`src/rtl/mul_pkg.sv`:
```
// Shared types and constants for the RV32M multiply issue control.
package mul_pkg;

  typedef enum logic [1:0] {
    IDLE  = 2'd0,
    ISSUE = 2'd1,
    BUSY  = 2'd2,
    DONE  = 2'd3
  } mul_state_t;

  localparam logic [2:0] F3_MUL    = 3'b000;
  localparam logic [2:0] F3_MULH   = 3'b001;
  localparam logic [2:0] F3_MULHSU = 3'b010;
  localparam logic [2:0] F3_MULHU  = 3'b011;

  typedef struct packed {
    logic        valid;
    logic [31:0] a;
    logic [31:0] b;
    logic [2:0]  funct3;
    logic [31:0] result;
  } mul_cache_entry_t;

  function automatic logic tag_match(input mul_cache_entry_t e,
                                     input logic [31:0]      a,
                                     input logic [31:0]      b,
                                     input logic [2:0]       funct3);
    return e.valid && (e.a == a) && (e.b == b) && (e.funct3 == funct3);
  endfunction

endpackage

```
`src/rtl/mul_result_cache.sv`:
```
// One-entry last-multiply cache: tag compare against the live EX operands.
// Latency: hit is combinational from the compare inputs; loads land next cycle.
// Backpressure: none, load and invalidate are accepted every cycle.
module mul_result_cache
  import mul_pkg::*;
#(
  parameter bit EN = 1'b1
) (
  input  logic        clk,
  input  logic        rst,
  input  logic [31:0] cmp_a_i,
  input  logic [31:0] cmp_b_i,
  input  logic [2:0]  cmp_funct3_i,
  output logic        hit_o,
  output logic [31:0] hit_result_o,
  input  logic        load_i,
  input  logic [31:0] load_a_i,
  input  logic [31:0] load_b_i,
  input  logic [2:0]  load_funct3_i,
  input  logic [31:0] load_result_i,
  input  logic        inval_i
);

  mul_cache_entry_t entry_q;
  mul_cache_entry_t entry_d;

  assign hit_o        = EN && tag_match(entry_q, cmp_a_i, cmp_b_i, cmp_funct3_i);
  assign hit_result_o = entry_q.result;

  // Invalidate wins so an aborted operation can never leave a stale tag behind.
  always_comb begin
    entry_d = entry_q;
    if (inval_i) begin
      entry_d.valid = 1'b0;
    end else if (load_i && EN) begin
      entry_d.valid  = 1'b1;
      entry_d.a      = load_a_i;
      entry_d.b      = load_b_i;
      entry_d.funct3 = load_funct3_i;
      entry_d.result = load_result_i;
    end
  end

  always_ff @(posedge clk or negedge rst) begin
    if (!rst) begin
      entry_q <= '0;
    end else begin
      entry_q <= entry_d;
    end
  end

endmodule

```
`src/rtl/mul_issue_ctrl.sv`:
```
// EX-stage multiply issue control: captures operands, pulses the multiplier, holds the result for WB.
// Latency: miss = start pulse 1 cycle after accept, result 2+L cycles after accept; cache hit = 1 cycle.
// Backpressure: stalls EX from accept until the wb_ready cycle; flush aborts immediately.
module mul_issue_ctrl
  import mul_pkg::*;
#(
  parameter int unsigned TIMEOUT  = 16,
  parameter bit          CACHE_EN = 1'b1
) (
  input  logic        clk,
  input  logic        rst,
  input  logic        ex_valid,
  input  logic        ex_is_mul,
  input  logic [2:0]  ex_funct3,
  input  logic [31:0] ex_a,
  input  logic [31:0] ex_b,
  input  logic [4:0]  ex_rd,
  input  logic        flush_ex,
  output logic        stall_ex,
  output logic        mul_valid,
  output logic [31:0] mul_a,
  output logic [31:0] mul_b,
  output logic [2:0]  mul_funct3,
  output logic        mul_flush,
  input  logic [31:0] mul_y,
  input  logic        mul_done,
  output logic        wb_valid,
  output logic [4:0]  wb_rd,
  output logic [31:0] wb_data,
  input  logic        wb_ready,
  output logic        timeout_err
);

  localparam int unsigned    CW       = $clog2(TIMEOUT + 2);
  localparam logic [CW-1:0]  CNT_LAST = CW'((TIMEOUT == 0) ? 0 : TIMEOUT - 1);

  mul_state_t    state_q, state_d;
  logic [31:0]   a_q, a_d;
  logic [31:0]   b_q, b_d;
  logic [2:0]    f3_q, f3_d;
  logic [4:0]    rd_q, rd_d;
  logic [31:0]   result_q, result_d;
  logic [CW-1:0] cnt_q, cnt_d;
  logic          terr_q, terr_d;

  logic          accept;
  logic          cache_hit;
  logic [31:0]   cache_result;
  logic          cache_load;
  logic          cache_inval;

  assign accept = (state_q == IDLE) && ex_valid && ex_is_mul && !flush_ex;

  mul_result_cache #(
    .EN (CACHE_EN)
  ) u_cache (
    .clk           (clk),
    .rst           (rst),
    .cmp_a_i       (ex_a),
    .cmp_b_i       (ex_b),
    .cmp_funct3_i  (ex_funct3),
    .hit_o         (cache_hit),
    .hit_result_o  (cache_result),
    .load_i        (cache_load),
    .load_a_i      (a_q),
    .load_b_i      (b_q),
    .load_funct3_i (f3_q),
    .load_result_i (mul_y),
    .inval_i       (cache_inval)
  );

  always_comb begin
    state_d     = state_q;
    a_d         = a_q;
    b_d         = b_q;
    f3_d        = f3_q;
    rd_d        = rd_q;
    result_d    = result_q;
    cnt_d       = cnt_q;
    terr_d      = terr_q;
    cache_load  = 1'b0;
    cache_inval = 1'b0;
    mul_valid   = 1'b0;
    mul_flush   = 1'b0;
    wb_valid    = 1'b0;
    stall_ex    = 1'b0;

    unique case (state_q)
      IDLE: begin
        if (accept) begin
          a_d      = ex_a;
          b_d      = ex_b;
          f3_d     = ex_funct3;
          rd_d     = ex_rd;
          stall_ex = 1'b1;
          if (cache_hit) begin
            result_d = cache_result;
            state_d  = DONE;
          end else begin
            state_d  = ISSUE;
          end
        end
      end

      // A flush here suppresses the start pulse so nothing is left in flight.
      ISSUE: begin
        if (flush_ex) begin
          state_d = IDLE;
        end else begin
          mul_valid = 1'b1;
          stall_ex  = 1'b1;
          cnt_d     = '0;
          state_d   = BUSY;
        end
      end

      BUSY: begin
        mul_flush = flush_ex;
        if (flush_ex) begin
          state_d = IDLE;
        end else begin
          stall_ex = 1'b1;
          cnt_d    = cnt_q + CW'(1);
          if (mul_done) begin
            result_d   = mul_y;
            cache_load = 1'b1;
            state_d    = DONE;
          end else if ((TIMEOUT != 0) && (cnt_q == CNT_LAST)) begin
            terr_d      = 1'b1;
            result_d    = '0;
            cache_inval = 1'b1;
            state_d     = DONE;
          end
        end
      end

      DONE: begin
        if (flush_ex) begin
          state_d = IDLE;
        end else begin
          wb_valid = 1'b1;
          stall_ex = !wb_ready;
          if (wb_ready) begin
            state_d = IDLE;
          end
        end
      end

      default: state_d = IDLE;
    endcase
  end

  always_ff @(posedge clk or negedge rst) begin
    if (!rst) begin
      state_q  <= IDLE;
      a_q      <= '0;
      b_q      <= '0;
      f3_q     <= '0;
      rd_q     <= '0;
      result_q <= '0;
      cnt_q    <= '0;
      terr_q   <= 1'b0;
    end else begin
      state_q  <= state_d;
      a_q      <= a_d;
      b_q      <= b_d;
      f3_q     <= f3_d;
      rd_q     <= rd_d;
      result_q <= result_d;
      cnt_q    <= cnt_d;
      terr_q   <= terr_d;
    end
  end

  assign mul_a       = a_q;
  assign mul_b       = b_q;
  assign mul_funct3  = f3_q;
  assign wb_rd       = rd_q;
  assign wb_data     = result_q;
  assign timeout_err = terr_q;

endmodule
```
`config.mk`:
```
export PLATFORM = asap7
export DESIGN_NAME = mul_issue_ctrl
export DESIGN_NICKNAME = d
export VERILOG_FILES = /design/src/rtl/mul_pkg.sv /design/src/rtl/mul_result_cache.sv /design/src/rtl/mul_issue_ctrl.sv
export SDC_FILE = /design/constraint.sdc
export NUM_CORES = 1
export LEC_CHECK = 0
export ABC_CLOCK_PERIOD_IN_PS = 320
export BUFFER_PORTS_ARGS = -buffer_cell BUFx4_ASAP7_75t_R
export CAP_MARGIN = 10
export CORE_UTILIZATION = 57
export CORNER = BC
export DETAILED_ROUTE_END_ITERATION = 12
export PLACE_DENSITY_LB_ADDON = 0.25
export SLEW_MARGIN = 25
export SYNTH_ARGS = -nofsm -noshare
export SYNTH_HDL_FRONTEND = slang
export SYNTH_HIERARCHICAL = 1
export SYNTH_MINIMUM_KEEP_SIZE = 0
export SYNTH_SLANG_ARGS = --single-unit
```
`constraint.sdc`:
```
# times in ps, capacitances in fF
create_clock -name clk -period 320 [get_ports clk]
set_input_delay 32 -clock clk [delete_from_list [all_inputs] [get_ports clk]]
set_output_delay 32 -clock clk [all_outputs]
set_load 5 [all_outputs]
```
# Word-level counts from Yosys, hierarchy flattened
# Cells that the tools add are included.
[totals] ff_bits=212 input_bits=111 output_inout_bits=109
[op_classes] n_reduce_logical=19 n_bitwise=3 eq_ne=14 n_addsub=1 mux=34
[op_table] op="32-bit two-way mux" n=5
[op_table] op="100-bit two-way mux" n=1
[op_table] op="32-bit == test" n=2
[op_table] op="32-bit one-hot mux with 2 select lines" n=1
[op_table] op="2-bit two-way mux" n=8
[op_table] op="1-bit two-way mux" n=14
[op_table] op="5-bit two-way mux" n=2
[op_table] op="5-bit one-hot mux with 2 select lines" n=1
[op_table] op="2-bit inequality test (second input constant)" n=4
[op_table] op="2-bit one-hot mux with 4 select lines" n=1
[op_table] op="1-bit logical AND" n=6
[op_table] op="3-bit inequality test (second input constant)" n=2
[op_table] op="3-bit AND reduction" n=2
[op_table] op="2-bit nonzero test" n=3
[op_table] op="5-bit by 1-bit adder with 5-bit output (second input constant)" n=1
[op_table] op="5-bit by 4-bit == test with 1-bit output (second input constant)" n=1
[op_table] op="5-bit AND reduction" n=1
[op_table] op="2-bit == test (second input constant)" n=2
[op_table] op="4-bit inequality test (second input constant)" n=1
[op_table] op="2-bit AND reduction" n=2
[op_table] op="4-bit AND reduction" n=1
[op_table] op="3-bit == test" n=1
[op_table] op="1-bit inverter" n=3
[op_table] op="1-bit one-hot mux with 3 select lines" n=1
[op_table] op="other kinds (4)" n=5

# Longest topological paths before layout
# Gate-level depths: netlist (run 1).
[depth] word_depth=7 ltp_mapped=12 mapped_depth_nobuf=10

# By module
# The synthesis (run 1) kept the hierarchy.
[modules_own_cells] module="mul_issue_ctrl" seq_area_each_um2=42.457 n_inst=1 cells_each=586 area_each_um2=80.103
[modules_own_cells] module="mul_result_cache" seq_area_each_um2=37.908 n_inst=1 cells_each=499 area_each_um2=74.066

# Worst setup path after synthesis (run 1)
# No wires, ideal clock.
[synth_path] path_type="flip-flop to flip-flop" from="register u_cache/entry_q[78] in the netlist's numbering" to="register result_q[10], in the netlist wb_data[10]" required_ps=305.3 synth_period_minus_slack_ps=283.6 setup_slack_ps=36.4 arrival_ps=269.0 stages_incl_launch_ff=13 setup_time_ps=14.7 n_path_buf=2 cell_sequence="DFFASRHQNx1 -> AO22x1 -> OR5x1 -> OR4x1 -> OR4x1 -> NOR3x1 -> AND3x1 -> INVx1 -> AO221x1 -> BUFx6f -> BUFx12f -> NAND2x1 -> OA21x2"
[synth_between] elab_chain_cells=6
[synth_lines] item="from (decl)" line_no="mul_result_cache.sv:24" text="mul_cache_entry_t entry_q;"
[synth_lines] item="from (signal assigned)" line_no="mul_result_cache.sv:48" text="entry_q <= entry_d;"
[synth_lines] item="32-bit == test" line_no="mul_pkg.sv:28" text="return e.valid && (e.a == a) && (e.b == b) && (e.funct3 == funct3);"
[synth_lines] item="1-bit logical AND (3 in a row)" line_no="mul_pkg.sv:28"
[synth_lines] item="via cache_hit" line_no="mul_issue_ctrl.sv:47" text="logic cache_hit;"
[synth_lines] item="2-bit inequality test (no source line)"
[synth_lines] item="5-bit AND reduction (no source line)"
[synth_lines] item="to (signal assigned)" line_no="mul_issue_ctrl.sv:169" text="result_q <= result_d;"
[synth_lines] item="to (decl)" line_no="mul_issue_ctrl.sv:42" text="logic [31:0] result_q, result_d;"
# The timed path passes the listed nets, and every way through them passes these cells.
# A chain may end at the register's enable or synchronous reset.

# Worst setup path in the final report (run 1)
[layout_path] from="register u_cache/entry_q[71] in the netlist's numbering" to="register result_q[27], in the netlist wb_data[27]"
# Same word-level chain as after synthesis.

==> flow_summary.ini, run 1 <==
[run_status]
status = complete, no violations

[synth]
ys_ff_latch = 212
yosysTopAreaCell = DFFASRHQNx1
yosys.area.top_type_share = 0.5213
synth_cells = 1085
yosysSeqAreaShare = 0.5213
avgSynthCellArea_um2 = 0.1421
synth_warnings = 33
synthDistinctLibCells = 28
synthesis.area_um2 = 154.2
yosys-top-cells-area = DFFASRHQNx1 (52%), AO21x1 (13%), NOR2x1 (11%), INVx1 (4.3%), BUFx2 (3.0%)

[worst_hold_path]
hold_depth = 4
hold_path.class = input port to register

[layout]
layout_commonest_cell = BUFx2
final_cell_mix = BUFx2 (227), AO21x1 (226), BUFx4 (222)
synthToLayoutAreaGrowth_pct = 34.20
nFillCells = 1235
final_area_um2 = 206.9
nets = 1802
drive_gt1_frac = 0.3368
final_util = 0.7780
diodes = 0

[clock_tree]
clock-sinks = 212
insertion_delay_ps = 71
cts-root-buf = BUFx4
h-tree-depth = 1
cts_resized = 0
numCtsBuffers = 25
cts_setup_buffers = 0
clk_pin_slew_ps = 12
tritoncts = built
cts_max_path_buffers = 3

[timing]
slew_headroom = 0.5678
setup_violations = 0
period_minus_slack_ps = 311.9
final_max_slew_viol_count = 0
fin_ws_ps = 8.112
rsz0062_at_grt = no
tightest_slew_ps = 138.3
fin_crit_sh = 0.9747
tns_ps = 0
hold_viol = 0
fmax_mhz = 3206
fin_hold_ws_ps = 3.663
clock_skew_ps = 4.795

[floorplanning]
core_area_um2 = 265.9
die_area_um2 = 340.3
die_h_um = 18.45
start_util = 0.5797
num_io_pins = 220
chipWidth_um = 18.45
rows = 60

[route]
wl_m4_um = 479
drtAntennaViolNets = 0
viasPerCell = 6.605
drc_errors = 0
detail_route.wl_per_cell_um = 2.026
dr.pass1.iters = 4
drt_wl_total_um = 3702
drtIter0Drc = 371
wl_m2_um = 1199
dr_wl_m3_um = 1866
vias = 12070

[worst_setup_path]
cp-end-kind = register
cp-start-kind = register
worst_ep_arrival_time_ps = 368
r2r_end = wb_data[27]
path_class = register to register
path_cells = XNOR2x2 -> OR4x1 -> OR5x1 -> OR4x1 -> NOR3x1 -> AND3x1 -> INVx1 -> AO221x2 -> BUFx6f -> NAND2x1 -> OA21x2
regToRegStartpoint = u_cache/entry_q[71]
critPathBufInv = 2
cp_max_fo = 27
r2r_slack_ps = 8
cpLargestDelayFamily = simple AND/OR/NAND/NOR gates
cp_common_cell = OR4x1
critPathMaxStageDelay_ps = 47
crit_required_ps = 376
crit_slowest_cell = DFFASRHQNx1
cp.depth = 11
crit_end = wb_data[27]
r2r_cells = 11
critPathLaunch = u_cache/entry_q[71]

[placed_design]
io_buffers = 219
gp_congestion = 0.5720
hpwl_um = 2487
place_area_um2 = 184.7
pre_cts_ws_ps = 18.67

[global_routing]
grtUsagem3 = 0.2718
overflow = 0
grt_usage = 0.1299
grt_max_degree = 53
busiest_layer = M2
use_m2 = 0.2967
grt_pass1_wl_um = 5830
grt_use_m4 = 0.03661
grt_pass1_vias = 11370

[power_and_ir_drop]
p_leak_uw = 0.1007
pwr_density_cell_nw_per_um2 = 28140
peakVddDrop_v = 0.01332

[flow_run]
maxCapViolations = 0
==> registers in the layout (all words and copies together), names as in the netlist <==
| register | count |
|---|---|
| cnt_q | 5 |
| mul_a | 32 |
| u_cache/hit_result_o | 32 |
| u_cache/entry_q | 68 |
| wb_rd | 5 |
| timeout_err | 1 |
| state_q | 2 |
| mul_funct3 | 3 |
| wb_data | 32 |
| mul_b | 32 |
==> cells in the mapped netlist <==
cell type,n
AND2x2,7
AND3x1,38
AND5x1,1
AO21x1,226
AO221x1,3
AO22x1,8
AO32x1,1
AOI21x1,4
BUFx12f,3
BUFx2,64
BUFx3,19
BUFx4f,1
BUFx6f,2
DFFASRHQNx1,212
INVx1,152
NAND2x1,37
NOR2x1,196
NOR3x1,1
OA211x2,1
OA21x2,39
OAI22x1,10
OR2x2,3
OR3x1,7
OR4x1,16
OR5x1,4
TIEHIx1,2
XNOR2x1,6
XNOR2x2,22
==> worst register-to-register path, delay by kind of cell, from the launching register on <==
kind	cells	stage delay [ps]
AOI/OAI and AO/OA	2	45
xor gates and xnor gates	1	28
DFF	1	47
and+or+nand+nor	6	152
buffers and inverters	2	26
==> where the power goes <==
part	total, uW	leakage [uW]	switching [uW]	internal [uW]
clock network	836	0.00525	356	481
registers	2180	0.0247	445	1730
logic	2810	0.0707	1370	1440
==> cell type report <==
cell class | instances | area (um2) | share of cell area
clock inverters | 1 | 0.08748 | 0.0004228
multi-input cells | 630 | 59.79 | 0.2890
tie cells | 212 | 9.273 | 0.04482
clock buffers | 42 | 6.211 | 0.03002
well taps | 120 | 3.499 | 0.01691
flip-flops and latches | 212 | 80.37 | 0.3884
inverters | 152 | 6.648 | 0.03214
repair buffers | 458 | 41.01 | 0.1982
==> through the flow <==
step | instances | total power, uW
finish | 1827 | 5822
global route | 1827 | 5983
CTS | 1824 | 5799
detailed placement | 1566 | 4908
global placement | 1566 | 4872
floorplan | 1295 | 4263
==> worst min path at each step <==
stage | from | to | slack (ps)
after floorplan | rst | cnt_q[0] | 15
after global placement | wb_data[19] | wb_data[19] | 48
after detailed placement | wb_data[14] | wb_data[14] | 48
after CTS | ex_rd[2] | wb_rd[2] | 0.7
after global routing | mul_y[29] | u_cache/hit_result_o[29] | 0.09
final | mul_y[29] | u_cache/hit_result_o[29] | 4
==> cell families after synthesis <==
logic type | Yosys count | synth area share
buffers and inverters | 241 | 0.09192
other | 2 | 0.0005674
xor gates and xnor gates | 28 | 0.02970
DFF | 212 | 0.5213
and+or+nand+nor | 310 | 0.1788
AOI/OAI and AO/OA | 292 | 0.1777
==> metal layers <==
layer  up-vias  share of wire
M7           -              0
M6           0              0
M5           0          0.042
M4         157           0.13
M3         957           0.50
M2        6523           0.32
M1        4430              -
==> repair_timing <==
| action | in CTS | in global routing |
|---|---|---|
| hold endpoints to repair | 162 | 3 |
| setup endpoints to repair | 0 | 0 |
| hold buffers | 215 | 3 |
No activity file was read; power rests on OpenSTA's default activity.
==> run 2: changes to the inputs <==
--- a/config.mk
+++ b/config.mk
@@ -5,7 +5,7 @@
 export SDC_FILE = /design/constraint.sdc
 export NUM_CORES = 1
 export LEC_CHECK = 0
-export ABC_CLOCK_PERIOD_IN_PS = 320
+export ABC_CLOCK_PERIOD_IN_PS = 325
 export BUFFER_PORTS_ARGS = -buffer_cell BUFx4_ASAP7_75t_R
 export CAP_MARGIN = 10
 export CORE_UTILIZATION = 57
==> constraint.sdc (replaced) <==
# times in ps, capacitances in fF
create_clock -name clk -period 325 [get_ports clk]
set_input_delay 32.5 -clock clk [delete_from_list [all_inputs] [get_ports clk]]
set_output_delay 32.5 -clock clk [all_outputs]
set_load 5 [all_outputs]
==> run 2 against run 1 <==
Against the previous run: combinational power about the same; fmax is 3.1% lower; via count is 0.72% higher; wire length grew 1.1%; critical endpoint is now wb_data[24]; largest power group unchanged.
==> flow_summary.ini, run 2 (synthesized netlist as in run 1, its figures left out) <==
[run_status]
status = complete, no violations

[timing]
rsz0062_at_grt = no
fmax_mhz = 3106
fin_hold_ws_ps = 3.522
final_max_slew_viol_count = 0
tightest_slew_ps = 184.1
setup_violations = 0
tns_ps = 0
clock_skew_ps = 5.449
hold_viol = 0
slew_headroom = 0.4246
period_minus_slack_ps = 322.0
fin_crit_sh = 0.9907

[worst_setup_path]
cp_max_fo = 37
cpLargestDelayFamily = simple AND/OR/NAND/NOR gates
critPathBufInv = 2
critPathMaxStageDelay_ps = 50
path_cells = AO22x1 -> OR5x1 -> OR4x1 -> OR4x1 -> NOR3x1 -> AND3x1 -> INVx1 -> AO221x2 -> BUFx6f -> NAND2x1 -> OA21x2
worst_ep_arrival_time_ps = 379
crit_slowest_cell = DFFASRHQNx1
cp-start-kind = register
critPathLaunch = u_cache/entry_q[79]
regToRegStartpoint = u_cache/entry_q[79]
crit_required_ps = 382
path_class = register to register
cp_common_cell = OR4x1
cp-end-kind = register

[floorplanning]
num_io_pins = 220
chipWidth_um = 18.45
rows = 60
start_util = 0.5797
die_area_um2 = 340.3
die_h_um = 18.45
core_area_um2 = 265.9

[placed_design]
gp_congestion = 0.5638
hpwl_um = 2437
io_buffers = 219
dp_cells = 1568

[power_and_ir_drop]
p_clk_frac = 0.144
internal_power_uw = 3609
p_seq_frac = 0.373
peakVddDrop_v = 0.01521
p_leak_uw = 0.1012
pwr_density_cell_nw_per_um2 = 27640
sw_frac_of_total = 0.3726
fin_total_pwr_uw = 5752
comb_power_share = 0.483
p_sw_uw = 2143

[layout]
drive_gt1_frac = 0.3445
final_cell_mix = BUFx2 (245), AO21x1 (226), BUFx4 (222)
largest_register_ffs = 68
instances_no_fill = 1847
diodes = 0
synthToLayoutAreaGrowth_pct = 34.97
regMostFlops = u_cache/entry_q
layout_commonest_cell = BUFx2
nets = 1822

[route]
drc_errors = 0
drt_wl_total_um = 3743
dr.pass1.iters = 4
drtIter0Drc = 262
detail_route.wl_per_cell_um = 2.027
vias = 12150
drtAntennaViolNets = 0
viasPerCell = 6.580

[clock_tree]
cts_resized = 0
insertion_delay_ps = 72
numCtsBuffers = 25
h-tree-depth = 1
tritoncts = built
cts-root-buf = BUFx4
cts_max_path_buffers = 3
clock-sinks = 212
clk_pin_slew_ps = 14

[flow_run]
maxCapViolations = 0

[global_routing]
grt_pass1_wl_um = 5804
grt_usage = 0.1300
grt_pass1_vias = 11160
grt_max_degree = 67
overflow = 0

[worst_hold_path]
hold_path.class = input port to register
min_from = ex_b[21]
==> run 2: power groups by stage <==
stage	Combinational (uW)	Clock, uW	Sequential [uW]
after floorplan	2100	0	2100
after global placement	2650	0	2140
after detailed placement	2680	0	2150
after CTS	2760	826	2130
after global routing	2880	863	2170
final	2780	828	2140
==> run 2: layer usage <==
metal | routed length [um] | global-route usage | vias up
M3 | 1898 | 0.2747 | 994
M5 | 166 | 0.03558 | 0
M1 | - | - | 4467
M2 | 1174 | 0.2891 | 6524
M7 | 0 | 0 | -
M6 | 0 | 0 | 0
M4 | 504 | 0.03981 | 169
==> run 2: path summary, 6_finish.rpt <==
path                       slack [ps]  cells after the start          end
max                                 3                     11  wb_data[24]
min                                 4                      4    mul_b[21]
max reg2reg                         3                     11  wb_data[24]
min reg2reg                        48                      2  wb_data[26]
max in group asynchronous         215                      5     mul_b[5]
min in group asynchronous           9                      4    mul_b[17]
==> run 2: timing repair <==
action,CTS,global route
setup buffers,0,0
hold endpoints to repair,147,20
hold buffers,218,18
==> run 2: area by class of cell <==
cell class	instances	area, um2
fillers	1202	57.85
clock inverters	1	0.08748
inverters	152	6.648
multi-input cells	630	59.79
tie cells	212	9.273
repair buffers	478	42.21
clock buffers	42	6.211
well taps	120	3.499
flip-flops and latches	212	80.37
==> run 2: tightest hold or removal path, cell delays in order <==
cell,delay [ps]
BUFx2,10
BUFx4,18
BUFx2,13
AO21x1,14
==> run 2: per-stage QoR <==
| stage | utilization | cell area (um2) | setup WS (ps) |
|---|---|---|---|
| CTS | 0.7775 | 206.8 | 16.97 |
| detailed placement | 0.6941 | 184.6 | 19.35 |
| global route | 0.7825 | 208.1 | 2.282 |
| floorplan | - | 163.4 | 41.37 |
| finish | 0.7825 | 208.1 | 3.009 |
| global placement | 0.6941 | 184.6 | 20.85 |
==> run 3: changes to the inputs <==
--- a/config.mk
+++ b/config.mk
@@ -6,11 +6,11 @@
 export NUM_CORES = 1
 export LEC_CHECK = 0
 export ABC_CLOCK_PERIOD_IN_PS = 325
-export BUFFER_PORTS_ARGS = -buffer_cell BUFx4_ASAP7_75t_R
-export CAP_MARGIN = 10
-export CORE_UTILIZATION = 57
+export CORE_UTILIZATION = 60
 export CORNER = BC
 export DETAILED_ROUTE_END_ITERATION = 12
+export DONT_BUFFER_PORTS = 1
+export HOLD_SLACK_MARGIN = 6.0
 export PLACE_DENSITY_LB_ADDON = 0.25
 export SLEW_MARGIN = 25
 export SYNTH_ARGS = -nofsm -noshare
==> run 3 against run 2 <==
Against the previous run: count of clock-buffer cells in the layout rose by 1; first-iteration DRC count up 15%; largest cell class unchanged; register-to-register slack better by 9 ps; highest routed layer unchanged; wire length increased by 7.5%; die area down 4.5%; fmax grew 2.7%; combinational power decreased by 3%; power fell by 0.15%; sequential power is essentially flat; largest power group unchanged; global-route usage shrank 0.24 points; utilization increased by 1.7 points.
==> flow_summary.ini, run 3 (synthesized netlist as in run 1, its figures left out) <==
[run_status]
status = complete, no violations

[power_and_ir_drop]
p_clk_frac = 0.154
comb_power_share = 0.471
peakVddDrop_v = 0.01253
pwr_density_cell_nw_per_um2 = 28210
p_leak_uw = 0.09507
sw_frac_of_total = 0.3823
internal_power_uw = 3548
p_seq_frac = 0.375
p_sw_uw = 2195
fin_total_pwr_uw = 5743

[worst_setup_path]
crit_required_ps = 380
r2r_cells = 11
cp_max_fo = 27
cp-start-kind = register
path_class = register to register
worst_ep_arrival_time_ps = 369
cp-end-kind = register

[floorplanning]
rows = 59
start_util = 0.6055
core_area_um2 = 254.6
num_io_pins = 220
die_area_um2 = 325.0
chipWidth_um = 18.03
die_h_um = 18.03

[layout]
synthToLayoutAreaGrowth_pct = 32.07
final_area_um2 = 203.6
instances_no_fill = 1858
nFillCells = 1071
nets = 1833
layout_commonest_cell = BUFx2
multi_input_comb_area_um2 = 59.79
largest_register_ffs = 68
diodes = 0
drive_gt1_frac = 0.3494
seq_area_um2 = 80.37
final_cell_mix = BUFx2 (476), AO21x1 (226), DFFASRHQNx1 (212), TIEHIx1 (212), NOR2x1 (196)
regMostFlops = u_cache/entry_q

[clock_tree]
clock-sinks = 212
cts-root-buf = BUFx4
cts_setup_buffers = 0
h-tree-depth = 1
numCtsBuffers = 25
tritoncts = built
insertion_delay_ps = 73
clk_pin_slew_ps = 13
cts_max_path_buffers = 3

[global_routing]
grt_usage = 0.1276
use_m2 = 0.2777
overflow = 0
busiest_layer = M2
grtUsagem3 = 0.2609
grt_max_degree = 197
grt_pass1_wl_um = 5377
grt_use_m4 = 0.05420
grt_pass1_vias = 10430

[route]
dr.pass1.iters = 4
wl_m2_um = 1126
drtIter0Drc = 302
drtAntennaViolNets = 0
wl_m4_um = 648
detail_route.wl_per_cell_um = 2.165
drc_errors = 0
vias = 12540
viasPerCell = 6.748
drt_wl_total_um = 4023
dr_wl_m3_um = 2014

[timing]
clock_skew_ps = 6.344
tightest_slew_ps = 185.1
rsz0062_at_grt = no
final_max_slew_viol_count = 0
setup_violations = 0
hold_viol = 0
period_minus_slack_ps = 313.4
tns_ps = 0
slew_headroom = 0.4217
fin_crit_sh = 0.9643
fmax_mhz = 3191

[placed_design]
gp_congestion = 0.5837
hpwl_um = 2264
place_area_um2 = 161.5
dp_cells = 1341
io_buffers = 0

[worst_hold_path]
hold_depth = 5
hold_path.class = input port to register

[flow_run]
maxCapViolations = 0
==> run 3: metal layers <==
layer | up-vias | part of all wire
M2 | 6559 | 0.28
M4 | 209 | 0.16
M7 | - | 0
M3 | 1277 | 0.50
M6 | 0 | 0
M5 | 0 | 0.058
M1 | 4493 | -
==> run 3: path summary, 6_finish.rpt <==
check                               startpoint                       end  slack [ps]
min in group asynchronous                  rst  u_cache/hit_result_o[25]          10
hold reg to reg                    wb_data[30]               wb_data[30]          49
max in group asynchronous                  rst                 mul_b[20]         167
hold / removal                         ex_b[8]                  mul_b[8]           9
setup reg to reg           u_cache/entry_q[41]                wb_data[2]          12
setup / recovery           u_cache/entry_q[41]                wb_data[2]          12
==> run 3: layout make-up <==
class                      instances  share of cell area
timing repair buffer             489              0.1815
tie                              212             0.04554
sequential                       212              0.3947
inverter                         152             0.03265
clock buffer                      43             0.03294
multi-input combinational        630              0.2937
tap                              118             0.01690
clock inverter                     2            0.002077
==> run 3: what timing repair did <==
| item | CTS | global route |
|---|---|---|
| hold buffers | 279 | 191 |
| setup endpoints to repair | 0 | 0 |
| hold endpoints to repair | 357 | 110 |
==> run 3: critical path, stage by stage (launching register included) <==
cell and delay [ps]:
DFFASRHQNx1 48, XNOR2x2 28, OR4x1 28, OR5x1 35, OR4x1 28, NOR3x1 14, AND3x1 20, INVx1 6
AO221x2 29, BUFx6f 23, NAND2x1 13, OA21x2 17
==> run 3: through the flow <==
| step | utilization | hold slack [ps] | worst slack (ps) |
|---|---|---|---|
| 2_1_floorplan | - | 15.60 | 41.37 |
| 4_1_cts | 0.7424 | -19.11 | 20.97 |
| 3_3_place_gp | 0.6342 | 23.53 | 28.60 |
| 3_5_place_dp | 0.6342 | 23.47 | 26.00 |
| 5_1_grt | 0.7996 | 5.241 | 10.22 |
| 6_report | 0.7996 | 9.018 | 11.61 |
==> run 3: power groups by stage <==
stage               combinational, uW  sequential, uW  clock (uW)
floorplan                        2100            2100           0
global placement                 2130            2140           0
detailed placement               2150            2150           0
CTS                              2510            2140         886
global route                     2800            2180         919
finish                           2700            2150         887
